<file path="config.mk">
export PLATFORM = ihp-sg13g2
export DESIGN_NAME = fetch_unit
export DESIGN_NICKNAME = d
export VERILOG_FILES = /design/src/rtl/cpu_types_pkg.sv /design/src/rtl/fetch_unit.sv
export SDC_FILE = /design/constraint.sdc
export NUM_CORES = 1
export LEC_CHECK = 0
export BUFFER_PORTS_ARGS = -buffer_cell sg13g2_buf_1
export CAP_MARGIN = 10
export CORE_MARGIN = 20
export CORE_UTILIZATION = 55
export DETAILED_ROUTE_END_ITERATION = 8
export GPL_TIMING_DRIVEN = 1
export PLACE_DENSITY_LB_ADDON = 0.3
export SLEW_MARGIN = 20
export SYNTH_ARGS = -nofsm -noshare
export SYNTH_HDL_FRONTEND = slang
export SYNTH_SLANG_ARGS = --single-unit
</file>
<file path="constraint.sdc">
create_clock -name CLK -period 2.2 [get_ports CLK]
set_input_delay 0.55 -clock CLK [delete_from_list [all_inputs] [get_ports CLK]]
set_output_delay 0.55 -clock CLK [all_outputs]
set_load 0.005 [all_outputs]
</file>
<file path="src/rtl/cpu_types_pkg.sv">
// ---------------------------------------------------------------------------
// cpu_types_pkg
//
// Shared types for the 5-stage MIPS pipeline.
//   word_t         - 32-bit machine word / address
//   opcode_t       - 6-bit primary opcode field (instr[31:26])
//   HALT           - opcode that stops instruction fetch
//   fetch_state_t  - fetch stage FSM states (IDLE, FETCH, HOLD, HALTED)
// Helper functions:
//   align_word()   - clears the byte-offset bits of an address
//   is_halt()      - true when an instruction word carries the HALT opcode
// ---------------------------------------------------------------------------
package cpu_types_pkg;

    typedef logic [31:0] word_t;
    typedef logic [5:0]  opcode_t;

    localparam opcode_t HALT = 6'b111111;

    // Fixed encodings so that older netlists and waveform scripts that refer
    // to the raw two-bit state values keep working.
    localparam logic [1:0] ST_IDLE   = 2'd0;
    localparam logic [1:0] ST_FETCH  = 2'd1;
    localparam logic [1:0] ST_HOLD   = 2'd2;
    localparam logic [1:0] ST_HALTED = 2'd3;

    typedef enum logic [1:0] {
        IDLE   = ST_IDLE,
        FETCH  = ST_FETCH,
        HOLD   = ST_HOLD,
        HALTED = ST_HALTED
    } fetch_state_t;

    // Instruction addresses are always word aligned; the low two bits of any
    // externally supplied target are simply dropped.
    function automatic word_t align_word(input word_t addr);
        return {addr[31:2], 2'b00};
    endfunction

    function automatic logic is_halt(input word_t instr);
        return (instr[31:26] == HALT);
    endfunction

endpackage

</file>
<file path="src/rtl/fetch_unit.sv">
// ---------------------------------------------------------------------------
// fetch_unit
//
// Instruction-fetch stage of the 5-stage MIPS pipeline. Owns the PC, talks to
// instruction memory with a hold-until-hit request handshake and produces the
// write/flush controls and payload for the IF/ID pipeline register.
//
// Ports:
//   CLK            in   rising-edge clock
//   nRST           in   asynchronous active-low reset
//   imemREN        out  instruction read request
//   imemaddr       out  word-aligned request address (== pc while requesting)
//   ihit           in   imemload is valid for the current request
//   imemload       in   instruction word returned by memory
//   stall          in   decode/hazard stall, IF/ID must hold
//   redirect       in   taken branch/jump from a later stage
//   redirect_addr  in   redirect target (low two bits ignored)
//   ifW            out  IF/ID write enable
//   ifRST          out  IF/ID flush (writes a bubble when ifW=1)
//   ifinstr        out  instruction presented to IF/ID
//   ifJALjump_addr out  PC+4 of the presented instruction (JAL link value)
//   fetch_halted   out  a HALT has been fetched and fetching has stopped
// ---------------------------------------------------------------------------
module fetch_unit
    import cpu_types_pkg::*;
#(
    parameter word_t PC_INIT = 32'h0000_0000
) (
    input  logic        CLK,
    input  logic        nRST,
    output logic        imemREN,
    output logic [31:0] imemaddr,
    input  logic        ihit,
    input  logic [31:0] imemload,
    input  logic        stall,
    input  logic        redirect,
    input  logic [31:0] redirect_addr,
    output logic        ifW,
    output logic        ifRST,
    output logic [31:0] ifinstr,
    output logic [31:0] ifJALjump_addr,
    output logic        fetch_halted
);

    fetch_state_t state, state_n;

    // pc is the address of the request in flight (or the next one to issue).
    // While a redirect arrives mid-request, the target is parked in tgt and
    // drop_pend marks the returning word as wrong-path so the address seen by
    // memory never changes before ihit.
    word_t pc, pc_n;
    word_t tgt, tgt_n;
    logic  drop_pend, drop_pend_n;

    // A word that hit while decode was stalled is parked here until IF/ID
    // can accept it, so memory is never asked for the same word twice.
    word_t hold_instr, hold_instr_n;
    word_t hold_npc, hold_npc_n;

    word_t pc_plus4;
    word_t redir_tgt;
    logic  fetching;
    logic  deliver_fetch;
    logic  deliver_hold;
    logic  valid;

    assign pc_plus4  = pc + 32'd4;
    assign redir_tgt = align_word(redirect_addr);
    assign fetching  = (state == FETCH);

    // A fresh word goes straight to IF/ID only when nothing outranks it:
    // redirect first, then a wrong-path drop, then the decode stall.
    assign deliver_fetch = fetching && ihit && !redirect && !drop_pend && !stall;
    assign deliver_hold  = (state == HOLD) && !redirect && !stall;
    assign valid         = deliver_fetch || deliver_hold;

    // Output decode. Everything is forced low while nRST is asserted so the
    // IF/ID register sees no write and memory sees no request during reset,
    // even in the cycle the reset lands mid-request.
    always_comb begin
        imemREN        = 1'b0;
        imemaddr       = '0;
        ifW            = 1'b0;
        ifRST          = 1'b0;
        ifinstr        = '0;
        ifJALjump_addr = '0;
        fetch_halted   = 1'b0;
        if (nRST) begin
            imemREN      = fetching;
            imemaddr     = fetching ? pc : '0;
            ifW          = redirect || !stall;
            ifRST        = redirect || !valid;
            fetch_halted = (state == HALTED);
            if (deliver_fetch) begin
                ifinstr        = imemload;
                ifJALjump_addr = pc_plus4;
            end else if (deliver_hold) begin
                ifinstr        = hold_instr;
                ifJALjump_addr = hold_npc;
            end
        end
    end

    // Next-state logic for the FSM, the PC and the parked redirect / held
    // instruction registers.
    always_comb begin
        state_n      = state;
        pc_n         = pc;
        tgt_n        = tgt;
        drop_pend_n  = drop_pend;
        hold_instr_n = hold_instr;
        hold_npc_n   = hold_npc;

        case (state)
            IDLE: begin
                state_n = FETCH;
                if (redirect) begin
                    pc_n = redir_tgt;
                end
            end

            FETCH: begin
                if (redirect) begin
                    if (ihit) begin
                        // Request completes this cycle: the word is wrong-path
                        // and the new target can be issued next cycle.
                        pc_n        = redir_tgt;
                        drop_pend_n = 1'b0;
                    end else begin
                        // Request still open: keep the address stable and
                        // remember where to go once it finally hits.
                        tgt_n       = redir_tgt;
                        drop_pend_n = 1'b1;
                    end
                end else if (ihit) begin
                    if (drop_pend) begin
                        pc_n        = tgt;
                        drop_pend_n = 1'b0;
                    end else if (stall) begin
                        hold_instr_n = imemload;
                        hold_npc_n   = pc_plus4;
                        pc_n         = pc_plus4;
                        state_n      = HOLD;
                    end else begin
                        pc_n = pc_plus4;
                        if (is_halt(imemload)) begin
                            state_n = HALTED;
                        end
                    end
                end
            end

            HOLD: begin
                if (redirect) begin
                    pc_n    = redir_tgt;
                    state_n = FETCH;
                end else if (!stall) begin
                    state_n = is_halt(hold_instr) ? HALTED : FETCH;
                end
            end

            HALTED: begin
                // A redirect means the HALT sat on a wrong path.
                if (redirect) begin
                    pc_n    = redir_tgt;
                    state_n = FETCH;
                end
            end

            default: begin
                state_n = IDLE;
            end
        endcase
    end

    // State and datapath registers. Reset abandons any request in flight;
    // whatever memory returns afterwards is ignored because the FSM restarts
    // from IDLE and does not look at ihit there.
    always_ff @(posedge CLK or negedge nRST) begin
        if (!nRST) begin
            state      <= IDLE;
            pc         <= PC_INIT;
            tgt        <= '0;
            drop_pend  <= 1'b0;
            hold_instr <= '0;
            hold_npc   <= '0;
        end else begin
            state      <= state_n;
            pc         <= pc_n;
            tgt        <= tgt_n;
            drop_pend  <= drop_pend_n;
            hold_instr <= hold_instr_n;
            hold_npc   <= hold_npc_n;
        end
    end

endmodule

</file>
==> metrics.md, run 1 <==
| Metric | Value |
|---|---|
| Cells after Synth | 704 |
| Crit path to | ifJALjump_addr[26] |
| Maximum VDD drop | 10.32 mV |
| Syn Std Cell Area | 12320 um2 |
| Cts bufs inserted | 49 |
| Syn. warnings | 1 |
| Half-perimeter wire length after placement | 22.54 mm |
| Number of global-route vias before repair | roughly 6.5k |
| Final worst slack | -0.1133 ns |
| Die Span X | about 190 um |
| Capture point of the worst reg-to-reg path | hold_npc[29] |
| CP endpoint kind | primary output |
| Worst-Skew Late Latency | 0.37 ns |
| Crit share post-route | 1.051 |
| First-pass GRT wire length | 46.04 mm |
| Yosys top cell by area | dfrbpq_1 |
| Average wire per standard cell | 30.54 um |
| Top Family by Delay on Critical Path | simple AND/OR/NAND/NOR gates |
| Final setup fails | 12 |
| IO Pins | 169 |
| R2R setup slack | about 0.64 ns |
| Slew Viols, Final | 0 |
| Die Height | 189.6 um |
| Share of layout cells above drive strength 1 | 0.1232 |
| PD cells | 580.3 nW/um2 |
| Crit start category | register |
| Critical Path Start | pc[9] |
| Placer Congestion | 0.5665 |
| Core Rows | 38 |
| Status | finished with violations |
| Clock Tree Root | buf_8 |
| Min Tclk post-route | 2.313 ns |
| Dpl ws | -0.04346 ns |
| Total wire length | 30.99 mm |
| Yosys reg bits | 125 |
| WP buf/inv | 3 |
| R2r worst-path depth | 10 |
| Crit path max-delay cell type | nand4_1 |
| Commonest non-fill, non-tap cell in the layout | buf_1 |
| Layout area overhead | 28.36% |
| # hold bufs at CTS | 0 |
| CTS sink cnt | 125 |
| Failing checks | fanout limit, setup timing |
| Max-fanout violation count | 1 |
| DR WL Metal3 | about 13 mm |
| GRT Util Overall | 0.1109 |
| WP data required | 1.65 ns |
| Critical Path Stages | 8 |
| Avg Inst Size Synth | approximately 17 um2 |
| Post-DR vias/cell | ~6.6 |
| Via count | 6714 |
| Post-synthesis sequential area ratio | 0.4973 |
| Most frequent cells in the layout | buf_1, dfrbpq_1, o21ai_1 |
| Initial antenna violation count | 0 |
| CP max FO | 3 |
| Worst path arrival time | roughly 1.8 ns |
| CP most frequent cell | buf_2 |
| RSZ-0062 raised after global routing | true |
| CP Class | register to primary output |
| Hold Vio Cnt, Final | 0 |
| Slowest stage delay, CP | around 0.2 ns |
| Initial Utilization | 0.5744 |
| Cell leakage power | 481.1 nW |
| Worst-margin pin slew | between 0.2 and 0.3 ns |
| Max Cap Violations | 0 |
| Total power | 9.174 mW |
| Synth unique cells | 32 |
| Post-route ant nets | 0 |
| Metal2 WL | 15.96 mm |
| Metal4 Wirelength | 1.728 mm |
| Core Area | 21440 um2 |
| Rel. slew slack | 0.8997 |
| Max Clock Skew | 0.007345 ns |
| CTS tree | done |
| DRC Markers | 0 |
| Post-synth top area share | 0.4973 |
| Deepest clock path buffer count | 3 |
| DRT Pass-1 Iters | 5 |
| Hold WC Path Type | register to register |
| Diodes inserted | 0 |
| # nets final | 1083 |
| Area contributors post-synth | dfrbpq_1, mux2_1, o21ai_1, nand2_1, a22oi_1 |
| Pin count of the biggest net entering global routing | 17 |
| Critical R2R Launch | pc[9] |
| IO buf count | ~160 |
| Critical path cell sequence | nand4_1 > buf_2 > nor4_2 > buf_2 > nand4_1 > xor2_1 > o21ai_1 > buf_2 |
| Tap cells | 0 |
| First DRT Iteration DRCs | 646 |
| Max Clk Rate | approximately 430 MHz |
| Total grt overflow | 0 |
| H-tree level count | 5 |
| Reg clk slew, reported paths | about 0.020 ns |
| Total die area | approximately 36000 um2 |
[state kept, by name, indices dropped and copies added, names as in the netlist]
register	cells
hold_instr	32
drop_pend	1
pc	30
state	2
hold_npc	30
tgt	30
[synth_stat cells]
cell      number
mux2_2         1
nor3_2         3
nor2b_1        1
nor4_2         2
buf_2          8
o21ai_1       88
inv_1          9
nand2b_1       6
and3_1        22
a21o_1         2
buf_4          3
buf_1         56
nand2_1       67
a221oi_1      23
nand3b_1       1
nor2_1        53
nand3_1       17
xnor2_1        5
and4_1         3
a21oi_1        7
tielo          1
a22oi_1       44
nor2b_2        1
nor3_1         8
or3_1          1
or2_1          2
mux2_1        68
nand4_1       13
xor2_1        24
and2_1        33
buf_8          7
dfrbpq_1     125
[report_power, final]
part	total [mW]	internal (mW)	switching (mW)
Clock	3.05	2.16	0.895
Sequential	4.63	4.24	0.389
Combinational	1.49	0.701	0.790
[worst reg2reg max path, stage delays in order, from the launching register on]
cell      delay [ns]
dfrbpq_2        0.19
nand4_1         0.15
buf_2           0.13
buf_8           0.08
nor4_2          0.18
buf_2           0.14
nand4_1         0.13
xor2_1          0.15
buf_1           0.10
buf_1           0.09
o21ai_1         0.10
[kinds of logic (layout without fill, tap and decap cells)]
family / count (synthesis) / after routing / synth area share
AND/OR/NAND/NOR: 233 / 233 / 0.1684
other: 1 / 4 / 0.0005894
multiplexers: 69 / 69 / 0.1018
XOR/XNOR: 29 / 29 / 0.03418
flip-flops: 125 / 125 / 0.4973
AO/OA/AOI/OAI: 164 / 164 / 0.1379
buffers and inverters: 83 / 391 / 0.05982
[repair_timing]
action,4_1_cts,5_1_grt
resized for setup,18,39
setup buffers,22,32
pin swaps,14,26
setup endpoints to repair,29,50
[layout make-up]
type                    instances  area [um2]
flip-flops and latches        125        6145
clock inverters                 3       16.33
repair buffers                330        2586
fillers                       904        5634
inverters                       9       52.62
multi-input cells             495        5476
tie cells                       4       29.03
clock buffers                  49        1504
[worst min path at each step]
stage | start | to | slack (ns) | depth (start not counted)
3_3_place_gp | hold_npc[12] | hold_npc[12] | 0.27 | 2
6_report | hold_npc[16] | hold_npc[16] | 0.28 | 2
4_1_cts | hold_npc[28] | hold_npc[28] | 0.28 | 2
2_1_floorplan | hold_npc[11] | hold_npc[11] | 0.26 | 2
5_1_grt | hold_npc[28] | hold_npc[28] | 0.29 | 2
3_5_place_dp | hold_npc[28] | hold_npc[28] | 0.28 | 2
[layer usage]
metal / vias up / GRT usage / part of all wire
Metal5: - / 0 / 0.0012
Metal4: 4 / 0.007436 / 0.056
Metal3: 292 / 0.1674 / 0.43
Metal2: 3209 / 0.2831 / 0.52
Metal1: 3209 / - / -
[metrics by stage]
step	util	TNS [ns]	cells	hold WS [ns]	instance area, um2
2_1_floorplan	-	0	707	0.2626	12340
3_3_place_gp	0.6394	0	907	0.2708	13710
3_5_place_dp	0.6400	-0.2301	909	0.2762	13720
4_1_cts	0.7203	-0.0005362	983	0.2829	15440
5_1_grt	0.7373	-2.644	1015	0.2896	15810
6_report	0.7373	-0.6261	1015	0.2797	15810
Power figures use the tool's default switching activity.
==> run 2, diff against run 1 <==
==> constraint.sdc (replaced) <==
create_clock -name CLK -period 2.2 [get_ports CLK]
set_input_delay 0.11 -clock CLK [delete_from_list [all_inputs] [get_ports CLK]]
set_output_delay 0.11 -clock CLK [all_outputs]
set_load 0.005 [all_outputs]
==> run 2 against run 1 <==
Compared with the run above: the run ends with fanout limit unresolved; clock skew is 0.0013 ns lower; count of clock-buffer cells in the layout unchanged; wire length decreased by 3.7%; maximum frequency is 12% higher; critical endpoint is now ifinstr[9]; highest routed layer unchanged.
==> metrics.md, run 2 (synthesis gave the netlist of run 1 again) <==
| Metric | Value |
|---|---|
| Status | finished with violations |
| Failing checks | fanout limit |
| Tap cells | 0 |
| CTS sink cnt | roughly 130 |
| Top Family by Delay on Critical Path | buffers and inverters |
| # nets final | 1071 |
| Initial Utilization | 0.5744 |
| Metal4 Wirelength | roughly 1.5 mm |
| CP endpoint kind | primary output |
| WP data required | between 2 and 2.5 ns |
| CP max FO | 8 |
| Switching share of total power | 0.2195 |
| Top Layer Used | Metal5 |
| Min Tclk post-route | 2.058 ns |
| Capture point of the worst reg-to-reg path | hold_npc[25] |
| Commonest non-fill, non-tap cell in the layout | buf_1 |
| Number of global-route vias before repair | 6563 |
| Via count | approximately 6.5k |
| Sw power | between 1.5 and 2 mW |
| PD cells | 562.3 nW/um2 |
| DRT Pass-1 Iters | 5 |
| Crit path max-delay cell type | dfrbpq_1 |
| Fin Setup TNS | 0 ns |
| CP most frequent cell | buf_2 |
| Final instance area | 16070 um2 |
| Initial antenna violation count | 0 |
| Rel. slew slack | 0.8043 |
| Placer Congestion | 0.5593 |
| Final setup fails | 0 |
| First DRT Iteration DRCs | 425 |
| Fin util | 0.7496 |
| H-tree level count | 5 |
| Hold WC Path Type | primary input to register |
| Share of total power in combinational logic | 0.151 |
| Metal2 WL | 15.70 mm |
| Reg clk slew, reported paths | 0.02 ns |
| Internal | 7.054 mW |
| CP Class | register to primary output |
| First-pass GRT wire length | around 46 mm |
| Core Area | 21440 um2 |
| Die Span X | 189.6 um |
| Slowest stage delay, CP | 0.24 ns |
| Clock Tree Root | buf_8 |
| Die Height | 189.6 um |
| Worst-margin pin slew | 0.4906 ns |
| Diodes inserted | 0 |
| Max Clock Skew | 0.006014 ns |
| DR WL Metal3 | between 10 and 15 mm |
| Max reg flops | 32 |
| Slew Viols, Final | 0 |
| Half-perimeter wire length after placement | 22.19 mm |
| Pin count of the biggest net entering global routing | 17 |
| IO buf count | about 160 |
| Max-fanout violation count | 1 |
| DRC Markers | 0 |
| Total die area | around 36000 um2 |
| Layout area overhead | 30.51% |
| Critical R2R Launch | state[0] |
| IO Pins | about 170 |
| Share of layout cells above drive strength 1 | 0.06281 |
| WP buf/inv | 5 |
| R2R setup slack | 0.51 ns |
| DP Area | around 13000 um2 |
| Crit share post-route | 0.9355 |
| Hold Slack | between 0.02 and 0.03 ns |
| Sequential power share | 0.514 |
| Post-DR vias/cell | 6.489 |
| Power share of the clock group | 0.335 |
| Crit start category | register |
| Total wire length | 29.84 mm |
| Placed Cells | 885 |
| Core Rows | 38 |
| Max Clk Rate | around 490 MHz |
| Max Cap Violations | 0 |
| Non-filler cells in the finished layout | 1003 |
| RSZ-0062 raised after global routing | false |
| Maximum VDD drop | 6.387 mV |
| Critical Path Stages | 10 |
| GRT Util Overall | 0.1098 |
| R2r worst-path depth | 8 |
| Average wire per standard cell | just under 30 um |
| Critical path cell sequence | nor2b_2 > nand4_1 > nor2_1 > buf_2 > buf_2 > buf_1 > buf_2 > a22oi_1 > nor2_1 > buf_1 |
| Largest Register | hold_instr |
| Hold Vio Cnt, Final | 0 |
| CTS tree | done |
| Most frequent cells in the layout | buf_1, dfrbpq_1, o21ai_1 |
| Crit path to | ifinstr[9] |
| Critical Path Start | state[0] |
| Worst-Skew Late Latency | 0.36 ns |
| Post-route ant nets | 0 |
| Worst path arrival time | ~2.0 ns |
| Total grt overflow | 0 |
| Deepest clock path buffer count | 3 |
| Cell leakage power | 473.8 nW |
| Cts bufs inserted | 49 |
## run 2: cell count changes in the layout (fill, tap and decap cells not counted), sizes merged
cell,before,now
dlygate4sd3,0,63
buf,379,304
## run 2: worst reg2reg max path, delay by kind of cell, from the launching register on
family	cells	stage delay, ns
AND/OR/NAND/NOR	4	0.76
flip-flops	1	0.24
AO/OA/AOI/OAI	1	0.05
buffers and inverters	3	0.52
## run 2: timing repair
item                                    CTS  global route
endpoints found under the setup margin    0            18
endpoints found under the hold margin    66             0
gates resized for setup                   0             4
setup buffers                             0             3
hold buffers                             63             0
## run 2: routing by layer
layer   track usage  up-vias
Metal1            -     3189
Metal2       0.2858     3073
Metal3       0.1626      240
Metal4     0.005701        6
Metal5            0        -
## run 2: worst min path at each step
stage	from	end	depth (start not counted)
detailed placement	hold_npc[19]	hold_npc[19]	2
global placement	hold_npc[14]	hold_npc[14]	2
CTS	ihit	drop_pend	2
finish	ihit	drop_pend	2
floorplan	stall	state[0]	1
global route	ihit	drop_pend	2
## run 2: layout make-up
class                           instances  area [um2]
Sequential cell                       125        6124
Multi-Input combinational cell        495        5456
Fill cell                             882        5369
Timing Repair Buffer                  318        2896
Clock buffer                           49        1504
Inverter                                9       48.99
Tie cell                                4       29.03
Clock inverter                          3       16.33
## run 2: per-stage QoR
step | worst slack, ns | power [mW]
2_1_floorplan | 0.9030 | 5.509
3_3_place_gp | 0.5102 | 5.824
3_5_place_dp | 0.4629 | 5.911
4_1_cts | 0.07100 | 9.012
5_1_grt | 0.02662 | 9.372
6_report | 0.1420 | 9.038
## run 2: power groups by stage
stage / sequential [mW] / combinational, mW / clock [mW]
floorplan: 4.48 / 1.03 / 0
global placement: 4.62 / 1.20 / 0
detailed placement: 4.65 / 1.26 / 0
CTS: 4.64 / 1.35 / 3.03
global route: 4.71 / 1.51 / 3.15
finish: 4.65 / 1.36 / 3.02
==> run 3, diff against run 2 <==
CORE_ASPECT_RATIO = 0.5   (was not set)
==> run 3 against run 2 <==
Compared with the run above: the run still ends with fanout limit unresolved; sequential power hardly changed; core utilization fell by 0.19 points; wire length down 0.20%; critical endpoint is now ifJALjump_addr[15]; largest power group unchanged.
==> metrics.md, run 3 (synthesis gave the netlist of run 1 again) <==
| Metric | Value |
|---|---|
| First DRT Iteration DRCs | 500 |
| Maximum VDD drop | ~5.3 mV |
| Power share of the clock group | 0.335 |
| First-pass GRT wire length | 46.00 mm |
| Non-filler cells in the finished layout | 1007 |
| Min Tclk post-route | approximately 2.0 ns |
| Hold WC Path Type | primary input to async pin |
| Tap cells | 0 |
| IO buf count | 162 |
| Status | finished with violations |
| RSZ-0062 raised after global routing | false |
| Placed Cells | 885 |
| Total die area | 36690 um2 |
| CP max FO | 8 |
| Most frequent cells in the layout | buf_1, dfrbpq_1, o21ai_1 |
| Share of total power in combinational logic | 0.150 |
| Sw power | roughly 2.0 mW |
| Total grt overflow | 0 |
| DRT Pass-1 Iters | 5 |
| IO Pins | 169 |
| Fillcell total | approximately 890 |
| Cts bufs inserted | 49 |
| Largest Register | hold_instr |
| Total power | 9.026 mW |
| Number of global-route vias before repair | 6579 |
| Hold Slack | around 0.09 ns |
| Half-perimeter wire length after placement | 21.85 mm |
| Placer Congestion | approximately 0.50 |
| Die Height | 145.8 um |
| Max Clock Skew | between 0.006 and 0.007 ns |
| Worst-margin pin slew | 0.3788 ns |
| CTS sink cnt | 125 |
| Crit start category | register |
| Post-DR vias/cell | roughly 6.4 |
| Final setup fails | 0 |
| GRT Util Overall | 0.1065 |
| Layout area overhead | 30.86% |
| Failing checks | fanout limit |
| Total wire length | 29.78 mm |
| Core Area | around 22000 um2 |
| CP endpoint kind | primary output |
| Commonest non-fill, non-tap cell in the layout | buf_1 |
| Post-route ant nets | 0 |
| Max Cap Violations | 0 |
| Max-fanout violation count | 1 |
| # nets final | 1075 |
| Reg clk slew, reported paths | 0.02 ns |
| Rel. slew slack | 0.8489 |
| Clock Tree Root | buf_8 |
| Slew Viols, Final | 0 |
| CTS tree | done |
| Max reg flops | 32 |
| PD cells | 560.0 nW/um2 |
| CP Class | register to primary output |
| Average wire per standard cell | 29.58 um |
| Worst path arrival time | 1.93 ns |
| Die Span X | approximately 250 um |
| H-tree level count | 5 |
| Pin count of the biggest net entering global routing | 17 |
| Fin Setup TNS | 0 ns |
| Diodes inserted | 0 |
| Switching share of total power | 0.2176 |
| Crit share post-route | 0.9259 |
| Sequential power share | 0.515 |
| Share of layout cells above drive strength 1 | 0.06455 |
| Initial antenna violation count | 0 |
| Initial Utilization | 0.5714 |
| Max Clk Rate | 490.9 MHz |
| Deepest clock path buffer count | 3 |
| Core Rows | 27 |
| Hold Vio Cnt, Final | 0 |
| Cell leakage power | about 480 nW |
| Internal | 7.061 mW |
| Worst-Skew Late Latency | 0.36 ns |
| R2R setup slack | between 0.5 and 0.6 ns |
| Via count | 6446 |
| WP data required | 2.09 ns |
| Fin util | 0.7477 |
| DRC Markers | 0 |
## run 3: cell count changes in the layout (fill, tap and decap cells not counted)
cell	delta
nor3_2	-1
dlygate4sd3_1	+1
nor2_2	+1
buf_2	+1
buf_1	+1
nor2_1	-1
nor3_1	+1
buf_4	+1
## run 3: worst max-delay path, cell delays in order (launching register included)
cell	delay [ns]
dfrbpq_1	0.24
nor2b_2	0.20
nand4_1	0.19
nor2_2	0.14
nand2_1	0.26
buf_1	0.24
o21ai_1	0.16
buf_1	0.13
## run 3: area by class of cell
type                       count  area, um2  area share
clock buffer                  49       1504     0.09332
clock inverter                 3      16.33    0.001013
inverter                       9      48.99    0.003040
multi-input combinational    495       5452      0.3383
sequential                   125       6124      0.3799
tie                            4      29.03    0.001801
timing repair buffer         322       2943      0.1826
## run 3: repair_timing
item | 4_1_cts | 5_1_grt
setup buffers | 0 | 6
hold endpoints to repair | 68 | 0
hold buffers | 64 | 0
gates resized for setup | 0 | 2
setup endpoints to repair | 0 | 18
## run 3: routing by layer
metal | GRT usage | routed length (um) | vias up | part of all wire
Metal5 | 0 | 34 | - | 0.0011
Metal4 | 0.003432 | 1368 | 4 | 0.046
Metal3 | 0.1585 | 12240 | 223 | 0.41
Metal2 | 0.2764 | 16150 | 3022 | 0.54
Metal1 | - | - | 3197 | -
## run 3: per-stage QoR
stage | instance area (um2) | setup slack [ns]
3_3_place_gp | 13490 | 0.4712
5_1_grt | 16120 | 0.006553
6_report | 16120 | 0.1631
4_1_cts | 16050 | 0.03333
2_1_floorplan | 12340 | 0.9030
3_5_place_dp | 13490 | 0.4258
## run 3: power groups by stage
| stage | Combinational [mW] | Sequential (mW) | Clock, mW |
|---|---|---|---|
| after global placement | 1.21 | 4.62 | 0 |
| after CTS | 1.33 | 4.64 | 3.03 |
| final | 1.35 | 4.65 | 3.03 |
| after global routing | 1.49 | 4.71 | 3.16 |
| after floorplan | 1.03 | 4.48 | 0 |
| after detailed placement | 1.25 | 4.65 | 0 |
## run 3: final timing paths
kind,startpoint,endpoint,cells after the start
setup / recovery,state[0],ifJALjump_addr[15],7
hold / removal,nRST,hold_instr[12],1
setup reg to reg,state[0],hold_instr[29],7
hold reg to reg,hold_npc[17],hold_npc[17],2
max in group asynchronous,nRST,tgt[2],5
min in group CLK,redirect,drop_pend,4
